==> src/rtl/hazard_pkg.sv <==
// Shared types for the ID-stage hazard/branch control: destination-register
// shadow entry layout, the bubble value and the architectural zero register.
package hazard_pkg;

  localparam int SH_REG_W = 5;
  localparam logic [SH_REG_W-1:0] ZERO_REG = 5'd0;

  typedef struct packed {
    logic [SH_REG_W-1:0] Write_Reg;
    logic                Reg_Write;
    logic                Mem_Read;
  } sh_entry_t;

  localparam sh_entry_t SH_BUBBLE = '0;

endpackage

==> src/rtl/hazard_src_match.sv <==
// Dependency check of one ID source register against one in-flight producer.
// Register $0 never creates a dependency.
module hazard_src_match #(
  parameter int                    REG_ADDR_W = 5,
  parameter logic [REG_ADDR_W-1:0] ZERO_REG   = REG_ADDR_W'(hazard_pkg::ZERO_REG)
) (
  input  logic                  uses_i,
  input  logic [REG_ADDR_W-1:0] src_i,
  input  logic [REG_ADDR_W-1:0] wr_reg_i,
  input  logic                  reg_write_i,
  output logic                  match_o
);

  assign match_o = uses_i && (src_i != ZERO_REG) && reg_write_i && (wr_reg_i == src_i);

endmodule

==> src/rtl/id_hazard_branch_ctrl.sv <==
// ID-stage stall, WB-forward and branch-resolution control for the 5-stage
// MIPS32 pipeline. Define BRANCH_DELAY_SLOT_EN for delay-slot semantics.
module id_hazard_branch_ctrl #(
  parameter int                    REG_ADDR_W = 5,
  parameter logic [REG_ADDR_W-1:0] ZERO_REG   = REG_ADDR_W'(hazard_pkg::ZERO_REG)
) (
  input  logic                  Clk,
  input  logic                  Reset_n,
  input  logic                  Freeze,
  input  logic                  Instr_Valid_ID,
  input  logic [REG_ADDR_W-1:0] Rs_ID,
  input  logic [REG_ADDR_W-1:0] Rt_ID,
  input  logic                  Uses_Rs_ID,
  input  logic                  Uses_Rt_ID,
  input  logic [REG_ADDR_W-1:0] Write_Reg_ID,
  input  logic                  Reg_Write_ID,
  input  logic                  Mem_Read_ID,
  input  logic                  Branch_ID,
  input  logic                  Branch_NE_ID,
  input  logic                  Comparetor_ID,
  output logic                  Forward_C_ID,
  output logic                  Forward_D_ID,
  output logic                  Stall_ID,
  output logic                  Bubble_EX,
  output logic                  PC_Src_ID,
  output logic                  Flush_IF_ID
);

  import hazard_pkg::*;

  sh_entry_t sh_ex_q, sh_mem_q, sh_wb_q;
  sh_entry_t sh_ex_d;
  sh_entry_t id_entry;

  logic rs_ex, rt_ex, rs_mem, rt_mem, rs_wb, rt_wb;
  logic is_branch, hazard_ex, hazard_mem, hazard;
  logic stall, taken;

  assign id_entry = '{Write_Reg: Write_Reg_ID, Reg_Write: Reg_Write_ID, Mem_Read: Mem_Read_ID};

  hazard_src_match #(.REG_ADDR_W(REG_ADDR_W), .ZERO_REG(ZERO_REG)) u_rs_ex (
    .uses_i(Uses_Rs_ID), .src_i(Rs_ID), .wr_reg_i(sh_ex_q.Write_Reg),
    .reg_write_i(sh_ex_q.Reg_Write), .match_o(rs_ex));
  hazard_src_match #(.REG_ADDR_W(REG_ADDR_W), .ZERO_REG(ZERO_REG)) u_rt_ex (
    .uses_i(Uses_Rt_ID), .src_i(Rt_ID), .wr_reg_i(sh_ex_q.Write_Reg),
    .reg_write_i(sh_ex_q.Reg_Write), .match_o(rt_ex));
  hazard_src_match #(.REG_ADDR_W(REG_ADDR_W), .ZERO_REG(ZERO_REG)) u_rs_mem (
    .uses_i(Uses_Rs_ID), .src_i(Rs_ID), .wr_reg_i(sh_mem_q.Write_Reg),
    .reg_write_i(sh_mem_q.Reg_Write), .match_o(rs_mem));
  hazard_src_match #(.REG_ADDR_W(REG_ADDR_W), .ZERO_REG(ZERO_REG)) u_rt_mem (
    .uses_i(Uses_Rt_ID), .src_i(Rt_ID), .wr_reg_i(sh_mem_q.Write_Reg),
    .reg_write_i(sh_mem_q.Reg_Write), .match_o(rt_mem));
  hazard_src_match #(.REG_ADDR_W(REG_ADDR_W), .ZERO_REG(ZERO_REG)) u_rs_wb (
    .uses_i(Uses_Rs_ID), .src_i(Rs_ID), .wr_reg_i(sh_wb_q.Write_Reg),
    .reg_write_i(sh_wb_q.Reg_Write), .match_o(rs_wb));
  hazard_src_match #(.REG_ADDR_W(REG_ADDR_W), .ZERO_REG(ZERO_REG)) u_rt_wb (
    .uses_i(Uses_Rt_ID), .src_i(Rt_ID), .wr_reg_i(sh_wb_q.Write_Reg),
    .reg_write_i(sh_wb_q.Reg_Write), .match_o(rt_wb));

  // Branches compare in ID, so they wait for EX and MEM producers; other
  // instructions only wait on a load sitting in EX.
  assign is_branch  = Branch_ID || Branch_NE_ID;
  assign hazard_ex  = rs_ex || rt_ex;
  assign hazard_mem = rs_mem || rt_mem;
  assign hazard     = is_branch ? (hazard_ex || hazard_mem)
                                : (hazard_ex && sh_ex_q.Mem_Read);

  assign stall = Instr_Valid_ID && hazard && !Freeze;
  assign taken = Instr_Valid_ID && !stall && !Freeze &&
                 ((Branch_ID && Comparetor_ID) ||
                  (!Branch_ID && Branch_NE_ID && !Comparetor_ID));

  assign sh_ex_d = (stall || !Instr_Valid_ID) ? SH_BUBBLE : id_entry;

  always_ff @(posedge Clk or negedge Reset_n) begin
    if (!Reset_n) begin
      sh_ex_q  <= SH_BUBBLE;
      sh_mem_q <= SH_BUBBLE;
      sh_wb_q  <= SH_BUBBLE;
    end else if (!Freeze) begin
      sh_wb_q  <= sh_mem_q;
      sh_mem_q <= sh_ex_q;
      sh_ex_q  <= sh_ex_d;
    end
  end

  // Outputs are held low while reset is asserted, independent of ID inputs.
  assign Forward_C_ID = Reset_n && Instr_Valid_ID && rs_wb;
  assign Forward_D_ID = Reset_n && Instr_Valid_ID && rt_wb;
  assign Stall_ID     = Reset_n && stall;
  assign Bubble_EX    = Reset_n && stall;
  assign PC_Src_ID    = Reset_n && taken;

`ifdef BRANCH_DELAY_SLOT_EN
  assign Flush_IF_ID = 1'b0;
`else
  assign Flush_IF_ID = Reset_n && taken;
`endif

  logic unused_wb_mem_read;
  assign unused_wb_mem_read = sh_wb_q.Mem_Read;

endmodule

==> config.mk <==
export PLATFORM = asap7
export DESIGN_NAME = id_hazard_branch_ctrl
export DESIGN_NICKNAME = d
export VERILOG_FILES = /design/src/rtl/hazard_pkg.sv /design/src/rtl/hazard_src_match.sv /design/src/rtl/id_hazard_branch_ctrl.sv
export SDC_FILE = /design/constraint.sdc
export NUM_CORES = 1
export LEC_CHECK = 0
export ABC_AREA = 1
export BUFFER_PORTS_ARGS = -buffer_cell BUFx2_ASAP7_75t_R
export CAP_MARGIN = 5
export CORE_AREA = 1 1 7.7 8.6
export CORNER = BC
export DETAILED_ROUTE_END_ITERATION = 8
export DIE_AREA = 0 0 8.7 9.6
export GPL_TIMING_DRIVEN = 0
export MAX_ROUTING_LAYER = M5
export PLACE_DENSITY = 0.69
export SKIP_LAST_GASP = 1
export SYNTH_ARGS = -nofsm -noshare
export SYNTH_HDL_FRONTEND = slang
export SYNTH_SLANG_ARGS = --single-unit
==> constraint.sdc <==
# times in ps, capacitances in fF
create_clock -name Clk -period 200 [get_ports Clk]
set_clock_uncertainty 5 [all_clocks]
set_input_delay 40 -clock Clk [delete_from_list [all_inputs] [get_ports Clk]]
set_output_delay 40 -clock Clk [all_outputs]
set_load 10 [all_outputs]
==> results of run 1 <==
## cells by family after synthesis
logic type / after synthesis / share of synthesized area [%]
other: 1 / 0.204
DFF: 19 / 33.7
and+or+nand+nor: 51 / 25.5
buffers and inverters: 22 / 5.04
AOI/OAI and AO/OA: 26 / 13.1
xor gates and xnor gates: 30 / 22.5
## layout make-up
| class | instances | area (sq um) |
|---|---|---|
| Tap cell | 54 | 1.57 |
| Sequential cell | 19 | 7.20 |
| Buffer | 4 | 0.437 |
| Multi-Input combinational cell | 107 | 13.2 |
| Inverter | 18 | 0.787 |
| Clock buffer | 4 | 0.292 |
| Timing Repair Buffer | 42 | 3.72 |
| Tie cell | 19 | 0.831 |
| Fill cell | 277 | 20.4 |
## cells in the mapped netlist
| library cell | count |
|---|---|
| AND2x2 | 6 |
| AND3x1 | 2 |
| AND3x2 | 1 |
| AND4x1 | 2 |
| AO21x1 | 8 |
| AOI21x1 | 7 |
| BUFx2 | 4 |
| DFFASRHQNx1 | 19 |
| INVx1 | 18 |
| NAND2x1 | 10 |
| NAND3x1 | 5 |
| NAND3x2 | 1 |
| NOR2x1 | 11 |
| NOR2x2 | 1 |
| NOR3x1 | 4 |
| OAI21x1 | 11 |
| OR2x2 | 7 |
| OR5x1 | 1 |
| TIEHIx1 | 1 |
| XNOR2x2 | 4 |
| XOR2x2 | 26 |
## power groups by stage
stage          clock network, W  registers (W)  logic, W
6_report              0.0000718       0.000140  0.000161
5_1_grt               0.0000784       0.000141  0.000168
3_3_place_gp                  0       0.000146  0.000145
4_1_cts               0.0000738       0.000140  0.000161
3_5_place_dp                  0       0.000146  0.000146
2_1_floorplan                 0       0.000144  0.000117
## repair_timing
item                       in CTS  in global routing
pin swaps                       6                  2
resized for setup              15                  2
setup buffers                   8                  3
setup endpoints to repair       6                  6
## metal layers
layer | GRT usage (%) | up-vias | share of wire [%]
M7 | - | - | 0
M6 | - | 0 | 0
M5 | 2.81 | 0 | 5.7
M4 | 1.57 | 23 | 4.5
M3 | 13.5 | 59 | 50
M2 | 13.8 | 787 | 39
M1 | - | 577 | -
## per-stage QoR
step,util [%],power [W],cells
after floorplan,-,0.000261,167
after global placement,54.2,0.000291,252
after detailed placement,54.2,0.000293,252
after CTS,57.2,0.000374,264
after global routing,57.8,0.000387,267
final,57.8,0.000373,267
## flip-flops by register name (all words and copies together) (netlist names)
signal,cells
sh_mem_q,6
sh_wb_q,6
sh_ex_q,7
## worst min path at each step
stage / endpoint / slack (ps) / cells past startpoint
6_report: sh_ex_q[6] / 6 / 1
5_1_grt: sh_ex_q[6] / 5 / 1
4_1_cts: sh_mem_q[6] / 8 / 1
3_5_place_dp: sh_mem_q[1] / 38 / 1
3_3_place_gp: sh_mem_q[1] / 38 / 1
2_1_floorplan: sh_ex_q[0] / 18 / 0
==> results.toml, run 1 <==
[synthesis]
synthTopCellsByArea = "DFFASRHQNx1 34%, XOR2x2 19%, OAI21x1 6.0%, NOR2x1 4.5%, NAND2x1 4.1%"
synth_top_area_cell = "DFFASRHQNx1"
synth_top_area_share_pct = 33.7
seq_area_frac_synth_pct = 33.7
syn_area_sq_um = 21.4
syn_avg_cell_area_sq_um = 0.144
synth_seq_cells = 19
synthCells = 149
ys_types = 21
ys_warn_count = 1

[worst_setup_path]
crit_arrival_ps = 219
critical-path-max-stage-delay_ps = 54
timing.rr.end = "sh_ex_q[2]"
reg2regPathDepth = 7
critPathTopFamily = "simple AND/OR/NAND/NOR gates"
cpMaxStageDelayCell = "DFFASRHQNx1"
r2r_start = "sh_mem_q[6]"
worstSetupPathType = "reg2out"
crit_path_end_kind = "primary output"
crit_chain = "XOR2x2 > NAND3x1 > NOR3x1 > OAI21x1 > NAND2x1 > AND3x4 > BUFx6f > BUFx4f"
crit_buf_inv = 2
critical_path_depth = 8
required_ps = 155
timing.reg2reg.setup_slack_ps = 16
cp_max_fo = 3
crit_end = "Stall_ID"
startpoint = "sh_mem_q[6]"
start_kind = "flop"

[die]
std_cell_rows = 27
initial_utilization_pct = 44.2
core_area_sq_um = 48.4
num_io_pins = 32
dieArea_sq_um = 83.5
die_w_um = 8.70
die_h_um = 9.60

[routing]
drtIter0Drc = 41
drtAntennaViolNets = 0
wl_m3_um = 203
vias = 1446
dr.pass1.iters = 2
drc = 0
viasPerCell = 5.42
wl_m4_um = 18
wl_m2_um = 159
wl_per_cell_um = 1.51
routed_wirelength_um = 404

[power_and_ir_drop]
clockPowerShare_pct = 19.3
power_switching_w = 0.000132
p_per_area_nw_per_um2 = 13300
pwr-share-seq_pct = 37.5
switching_share_pct = 35.4
p_int_w = 0.000241
ir_drop_v = 0.00302
p_comb_share_pct = 43.3
leakagePower_nw = 16.5

[sta]
finalSetupTns_ps = -269
hold_slack_ps = 5.89
slew_headroom_pct = 75.4
fmax_mhz = 3790
setup_viol = 6
worst_slack_ps = -63.6
period_minus_slack_ps = 264
report.final.slew_viol_count = 0
fin_crit_sh_pct = 132
worst_pin_slew_ps = 78.7
rsz0062_at_grt = "true"
hold_viol_final = 0

[placed_design]
place_area_sq_um = 26.3
hpwl_um = 333
place_ws_ps = -49.6
io_buffers = 31
gp_congestion = 0.579

[grt]
grt_first_pass_wirelength_um = 683
groute.usage.overall_pct = 8.48
gr-total-overflow = 0
grt_max_degree = 23
grt_pass1_vias = 1501

[clocking]
numCtsBuffers = 3
cts_tree = "done"
cts_sinks = 19
clkTransAtPathRegs_ps = 24
htreeDepth = 1
clock_latency_ps = 34
root_buffer = "BUFx2"
cts-hold-fix-buffers = 0
cts.path.max_buffers = 2

[finish]
mostFrequentLayoutCells = "31 x BUFx2, 26 x XOR2x2, 19 x DFFASRHQNx1, 19 x TIEHIx1, 18 x INVx1"
finish.instance_area_sq_um = 28.0
drive_above_1_share_pct = 45.1
nets = 240
mostFrequentLayoutCell = "BUFx2"
area_delta_synth_final_pct = 30.9
antenna_cells = 0

[min_path]
min_path_type = "in2async"

[run_status]
status = "finished with violations"
violations = "negative setup slack"

[flow_run]
maxCapViolCount = 0
No activity file was read; power rests on OpenSTA's default activity.
==> run 2: changes to the inputs <==
--- a/config.mk
+++ b/config.mk
@@ -5,17 +5,18 @@
 export SDC_FILE = /design/constraint.sdc
 export NUM_CORES = 1
 export LEC_CHECK = 0
-export ABC_AREA = 1
+export ABC_AREA = 0
 export BUFFER_PORTS_ARGS = -buffer_cell BUFx2_ASAP7_75t_R
 export CAP_MARGIN = 5
-export CORE_AREA = 1 1 7.7 8.6
+export CORE_AREA = 1 1 7.4 8.2
 export CORNER = BC
 export DETAILED_ROUTE_END_ITERATION = 8
-export DIE_AREA = 0 0 8.7 9.6
+export DIE_AREA = 0 0 8.4 9.2
 export GPL_TIMING_DRIVEN = 0
 export MAX_ROUTING_LAYER = M5
 export PLACE_DENSITY = 0.69
 export SKIP_LAST_GASP = 1
+export SLEW_MARGIN = 20
 export SYNTH_ARGS = -nofsm -noshare
 export SYNTH_HDL_FRONTEND = slang
 export SYNTH_SLANG_ARGS = --single-unit
==> run 2 against run 1 <==
The run still ends with negative setup slack unresolved. Global-route usage increased by 0.47 points. Critical path depth unchanged. Critical path type unchanged. Largest cell class unchanged. Synthesized area is 11% lower. Wire length down 0.25%. Via count decreased by 1.7%. Cell count down 9.0%. Sequential share of layout area grew 2.3 points. Utilization is 0.44 points lower.
==> results.toml, run 2 <==
[run_status]
status = "finished with violations"
violations = "negative setup slack"

[synthesis]
synthTopCellsByArea = "DFFASRHQNx1 38%, XOR2x2 25%, AO32x2 4.8%, OA21x2 4.8%, AND4x1 4.3%"
yosys.cell_count.top_type = "XOR2x2"
syn_area_sq_um = 19.1
synthCells = 125
synth_commonest_cells = "30 x XOR2x2, 19 x DFFASRHQNx1, 11 x INVx1, 9 x OA21x2"
ys_warn_count = 1
synth_seq_cells = 19
synth_compound_area_share_pct = 16.7
synth_top_area_share_pct = 37.8
syn_avg_cell_area_sq_um = 0.153
dominantRegCellSynth = "DFFASRHQNx1"
synth_xor_area_share_pct = 25.2
seq_area_frac_synth_pct = 37.8
synthArstFlopShare_pct = 100
synthAdderAreaFrac_pct = 0
synth_top_area_cell = "DFFASRHQNx1"
ys_types = 22
synth_comb_area_leader = "XOR/XNOR gates"
synth_simple_gate_area_share_pct = 15.2

[sta]
period_minus_slack_ps = 271
worst_slack_ps = -70.6
fmax_mhz = 3690
fin_crit_sh_pct = 135
slew_headroom_pct = 77.1
hold_slack_ps = 4.65
rsz0062_at_grt = "true"
report.final.slew_viol_count = 0
hold_viol_final = 0
worst_pin_slew_ps = 73.4
setup_viol = 13

[die]
core_area_sq_um = 44.7
die_w_um = 8.40
dieArea_sq_um = 77.3
std_cell_rows = 26
num_io_pins = 32
die_h_um = 9.20
initial_utilization_pct = 42.6

[clocking]
clkTransAtPathRegs_ps = 24
cts.path.max_buffers = 2
root_buffer = "BUFx2"
clock_latency_ps = 34
cts_sinks = 19
numCtsBuffers = 3
cts_tree = "done"
htreeDepth = 1
cts-hold-fix-buffers = 0

[routing]
routed_wirelength_um = 403
drtIter0Drc = 14
wl_m3_um = 200
wl_m2_um = 158
drtAntennaViolNets = 0
viasPerCell = 5.85
vias = 1422
wl_m4_um = 28
drc = 0
wl_per_cell_um = 1.66
dr.pass1.iters = 2

[power_and_ir_drop]
p_per_area_nw_per_um2 = 14300
clockPowerShare_pct = 19.2
p_int_w = 0.000251
pwr-share-seq_pct = 39.4
switching_share_pct = 31.6
ir_drop_v = 0.00311
leakagePower_nw = 15.5
power_switching_w = 0.000116
p_comb_share_pct = 41.3

[grt]
grt_first_pass_wirelength_um = 661
grt_max_degree = 23
groute.usage.overall_pct = 8.95
grt_pass1_vias = 1435
gr-total-overflow = 0

[finish]
area_delta_synth_final_pct = 34.6
top_register = "sh_ex_q"
mostFrequentLayoutCell = "BUFx2"
fill_cells = 254
nets = 218
multi_input_area_sq_um = 10.9
antenna_cells = 0
reg_top3 = "sh_ex_q x7, sh_mem_q x6, sh_wb_q x6"
seqCellArea_sq_um = 7.20
mostFrequentLayoutCells = "32 x BUFx2, 30 x XOR2x2, 19 x DFFASRHQNx1, 19 x TIEHIx1, 13 x BUFx3"
largest_reg_flops = 7
drive_above_1_share_pct = 59.7
finish.instance_area_sq_um = 25.7

[worst_setup_path]
required_ps = 155
crit_arrival_ps = 226
reg2regPathDepth = 9
worstSetupPathType = "reg2out"
start_kind = "flop"
crit_path_end_kind = "primary output"
cp_max_fo = 3

[placed_design]
place_area_sq_um = 23.7
hpwl_um = 311
gp_congestion = 0.662
io_buffers = 30

[min_path]
min_path_type = "in2async"

[flow_run]
maxCapViolCount = 0
[run 2: cell types whose count changed after synthesis, moves of 4 or more]
cell     delta
AND4x1      +6
AO21x1      -7
AO32x2      +7
INVx1       -7
NAND3x1     -5
NOR2x1     -10
NOR3x1      -4
OA21x2      +9
OAI21x1    -11
OR2x2       -6
XNOR2x2     -4
XOR2x2      +4
[run 2: what timing repair did]
item,CTS,global route
setup endpoints to repair,6,13
pin swaps,8,5
setup buffers,11,3
resized for setup,15,3
[run 2: power groups by stage]
stage	clock network, W	registers, W	logic, W
final	0.0000705	0.000144	0.000151
after floorplan	0	0.000150	0.000104
after CTS	0.0000714	0.000145	0.000147
after global routing	0.0000746	0.000146	0.000157
after global placement	0	0.000152	0.000129
after detailed placement	0	0.000152	0.000131
[run 2: worst max-delay path, stage by stage, from the launching register on]
cell and delay (ps):
DFFASRHQNx1 53, XOR2x2 28, AND4x1 22, AO22x2 18, AOI22x1 11, BUFx3 18
NOR2x2 9, BUFx3 14, BUFx6f 15
[run 2: final timing paths]
path / startpoint / endpoint / slack [ps]
min in group Clk: Write_Reg_ID[1] / sh_ex_q[3] / 15
worst max register to register: sh_ex_q[4] / sh_ex_q[5] / -25
max in group asynchronous: Reset_n / sh_wb_q[3] / 165
worst min register to register: sh_mem_q[1] / sh_mem_q[1] / 45
worst min-delay path: Reset_n / sh_wb_q[2] / 5
worst max-delay path: sh_mem_q[4] / Stall_ID / -71
[run 2: area by class of cell]
type                            count  area share [%]
Sequential cell                    19            28.1
Clock buffer                        4            1.14
Tap cell                           52            5.91
Timing Repair Buffer               44            15.0
Multi-Input combinational cell     88            42.6
Tie cell                           19            3.24
Buffer                              5            1.76
Inverter                           12            2.21
[run 2: logic make-up after synthesis]
kind of cell / count (synthesis)
compound gates: 27
xor+xnor: 30
buf+inv: 17
flops: 19
other cells: 1
simple gates: 31
[run 2: stage by stage]
step	TNS [ps]	utilization (%)	power [W]	setup slack, ps	instances
global route	-534	57.4	0.000377	-76.3	243
global placement	-258	53.0	0.000281	-69.2	225
finish	-473	57.4	0.000366	-70.6	243
CTS	-419	56.6	0.000364	-70.1	240
detailed placement	-264	53.0	0.000283	-70.1	225
floorplan	-128	-	0.000254	-51.2	143
[run 2: per-layer routing]
metal  vias up  GRT usage, %  part of all wire [%]
M1         541             -                     -
M2         798          15.1                    39
M3          71          14.4                    50
M4          12         0.936                   6.9
M5           0          2.84                   4.0
M6           0             -                     0
M7           -             -                     0
==> run 3: changes to the inputs <==
--- a/config.mk
+++ b/config.mk
@@ -10,6 +10,7 @@
 export CAP_MARGIN = 5
 export CORE_AREA = 1 1 7.4 8.2
 export CORNER = BC
+export CTS_BUF_LIST = BUFx16f_ASAP7_75t_R
 export DETAILED_ROUTE_END_ITERATION = 8
 export DIE_AREA = 0 0 8.4 9.2
 export GPL_TIMING_DRIVEN = 0
==> run 3 against run 2 <==
The flow still finishes with violations (negative setup slack). Count of clock-buffer cells in the layout shrank 1. Final area grew 2.8%. Power rose by 34%. Cell count did not move. Worst setup slack better by 9.8 ps. First-iteration DRC count is 50% lower. Sequential share of layout area shrank 0.77 points. Sequential power hardly changed. Register-to-register slack better by 2 ps. Largest cell class unchanged. Highest routed layer unchanged.
==> results.toml, run 3 (same netlist as run 2, synthesis figures left out) <==
[run_status]
status = "finished with violations"
violations = "negative setup slack"

[die]
initial_utilization_pct = 42.6
num_io_pins = 32
die_w_um = 8.40
core_area_sq_um = 44.7
dieArea_sq_um = 77.3
std_cell_rows = 26
die_h_um = 9.20

[worst_setup_path]
cp_max_fo = 3
required_ps = 155
timing.reg2reg.setup_slack_ps = -24
crit_arrival_ps = 216
worstSetupPathType = "reg2out"
start_kind = "flop"
crit_path_end_kind = "primary output"

[sta]
period_minus_slack_ps = 261
worst_slack_ps = -60.9
slew_headroom_pct = 82.2
worst_pin_slew_ps = 56.8
report.final.slew_viol_count = 0
hold_viol_final = 0
fmax_mhz = 3830
rsz0062_at_grt = "true"
setup_viol = 13
fin_crit_sh_pct = 130
hold_slack_ps = 7.68

[clocking]
cts_tree = "done"
htreeDepth = 1
root_buffer = "BUFx16f"
numCtsBuffers = 3
cts-hold-fix-buffers = 0
cts.path.max_buffers = 2
cts_sinks = 19
clkTransAtPathRegs_ps = 8
clock_latency_ps = 28

[finish]
mostFrequentLayoutCell = "XOR2x2"
largest_reg_flops = 7
fill_cells = 246
finalNonFillerCells = 243
drive_above_1_share_pct = 59.2
nets = 218
antenna_cells = 0
reg_top3 = "sh_ex_q x7, sh_mem_q x6, sh_wb_q x6"
mostFrequentLayoutCells = "30 x XOR2x2, 27 x BUFx2, 19 x DFFASRHQNx1, 19 x TIEHIx1, 14 x BUFx3"
seqCellArea_sq_um = 7.20
multi_input_area_sq_um = 10.9
top_register = "sh_ex_q"
area_delta_synth_final_pct = 38.5

[flow_run]
maxCapViolCount = 0

[power_and_ir_drop]
pwr-share-seq_pct = 29.7
switching_share_pct = 26.0
clockPowerShare_pct = 39.4
power_switching_w = 0.000128
p_int_w = 0.000364
p_comb_share_pct = 30.9
leakagePower_nw = 16.4
ir_drop_v = 0.00599
p_per_area_nw_per_um2 = 18600

[placed_design]
hpwl_um = 311
io_buffers = 30
gp_congestion = 0.662
placedCellCount = 225

[routing]
dr.pass1.iters = 3
vias = 1445
drtAntennaViolNets = 0
routed_wirelength_um = 406
drc = 0
wl_per_cell_um = 1.67
wl_m3_um = 201
drtIter0Drc = 7
wl_m2_um = 158
viasPerCell = 5.95
wl_m4_um = 29

[grt]
grt_first_pass_wirelength_um = 660
grt_max_degree = 23
gr-total-overflow = 0
grt_pass1_vias = 1437
groute.usage.overall_pct = 8.94

[min_path]
min_path_type = "in2async"
## run 3: cell count changes in the layout (fill, tap and decap cells not counted), sizes merged
| cell | before | now |
|---|---|---|
| BUF | 53 | 52 |
| INV | 12 | 13 |
## run 3: cell type report
cell class                      instances  share of cell area (%)
Buffer                                  5                    1.71
Clock buffer                            3                    3.64
Clock inverter                          1                   0.166
Inverter                               12                    2.15
Multi-Input combinational cell         88                    41.5
Sequential cell                        19                    27.3
Tap cell                               52                    5.74
Tie cell                               19                    3.15
Timing Repair Buffer                   44                    14.7
## run 3: timing repair
action                     CTS  global route
pin swaps                    8             5
setup endpoints to repair    6            13
gates resized for setup     16             3
setup buffers               11             3
## run 3: power groups by stage
stage	sequential, W	clock, W	combinational (W)
floorplan	0.000150	0	0.000104
global placement	0.000152	0	0.000129
detailed placement	0.000152	0	0.000131
CTS	0.000147	0.000195	0.000148
global route	0.000147	0.000199	0.000157
finish	0.000146	0.000194	0.000152
## run 3: worst max-delay path, stage by stage (launching register included)
cell and delay [ps]:
DFFASRHQNx1 48, XOR2x2 22, OA211x2 25, AO22x2 20
AOI22x1 13, BUFx3 18, NOR2x2 9, BUFx3 14
BUFx6f 15
## run 3: worst paths after layout
check                               to          from  cells past startpoint
min reg2reg                sh_mem_q[1]   sh_mem_q[1]                      2
min in group Clk            sh_ex_q[1]  Reg_Write_ID                      2
max in group asynchronous   sh_wb_q[3]       Reset_n                      1
max                           Stall_ID    sh_ex_q[4]                      8
min                         sh_wb_q[2]       Reset_n                      1
max reg2reg                 sh_ex_q[5]    sh_ex_q[4]                      9
## run 3: stage by stage
stage                     setup TNS (ps)  instance area, sq um  setup slack (ps)  total power, W  util, %
after floorplan                     -128                  20.0             -51.2        0.000254        -
after global placement              -258                  23.7             -69.2        0.000281     53.0
after detailed placement            -264                  23.7             -70.1        0.000283     53.0
after CTS                           -346                  26.0             -60.3        0.000489     58.2
after global routing                -454                  26.4             -65.5        0.000503     59.0
final                               -403                  26.4             -60.9        0.000492     59.0
## run 3: routing by layer
layer  track usage [%]  share of wire (%)  vias to the layer above
M1                   -                  -                      541
M2                15.1                 39                      817
M3                14.4                 50                       75
M4                1.10                7.1                       12
M5                2.67                3.9                        0
M6                   -                  0                        0
M7                   -                  0                        -
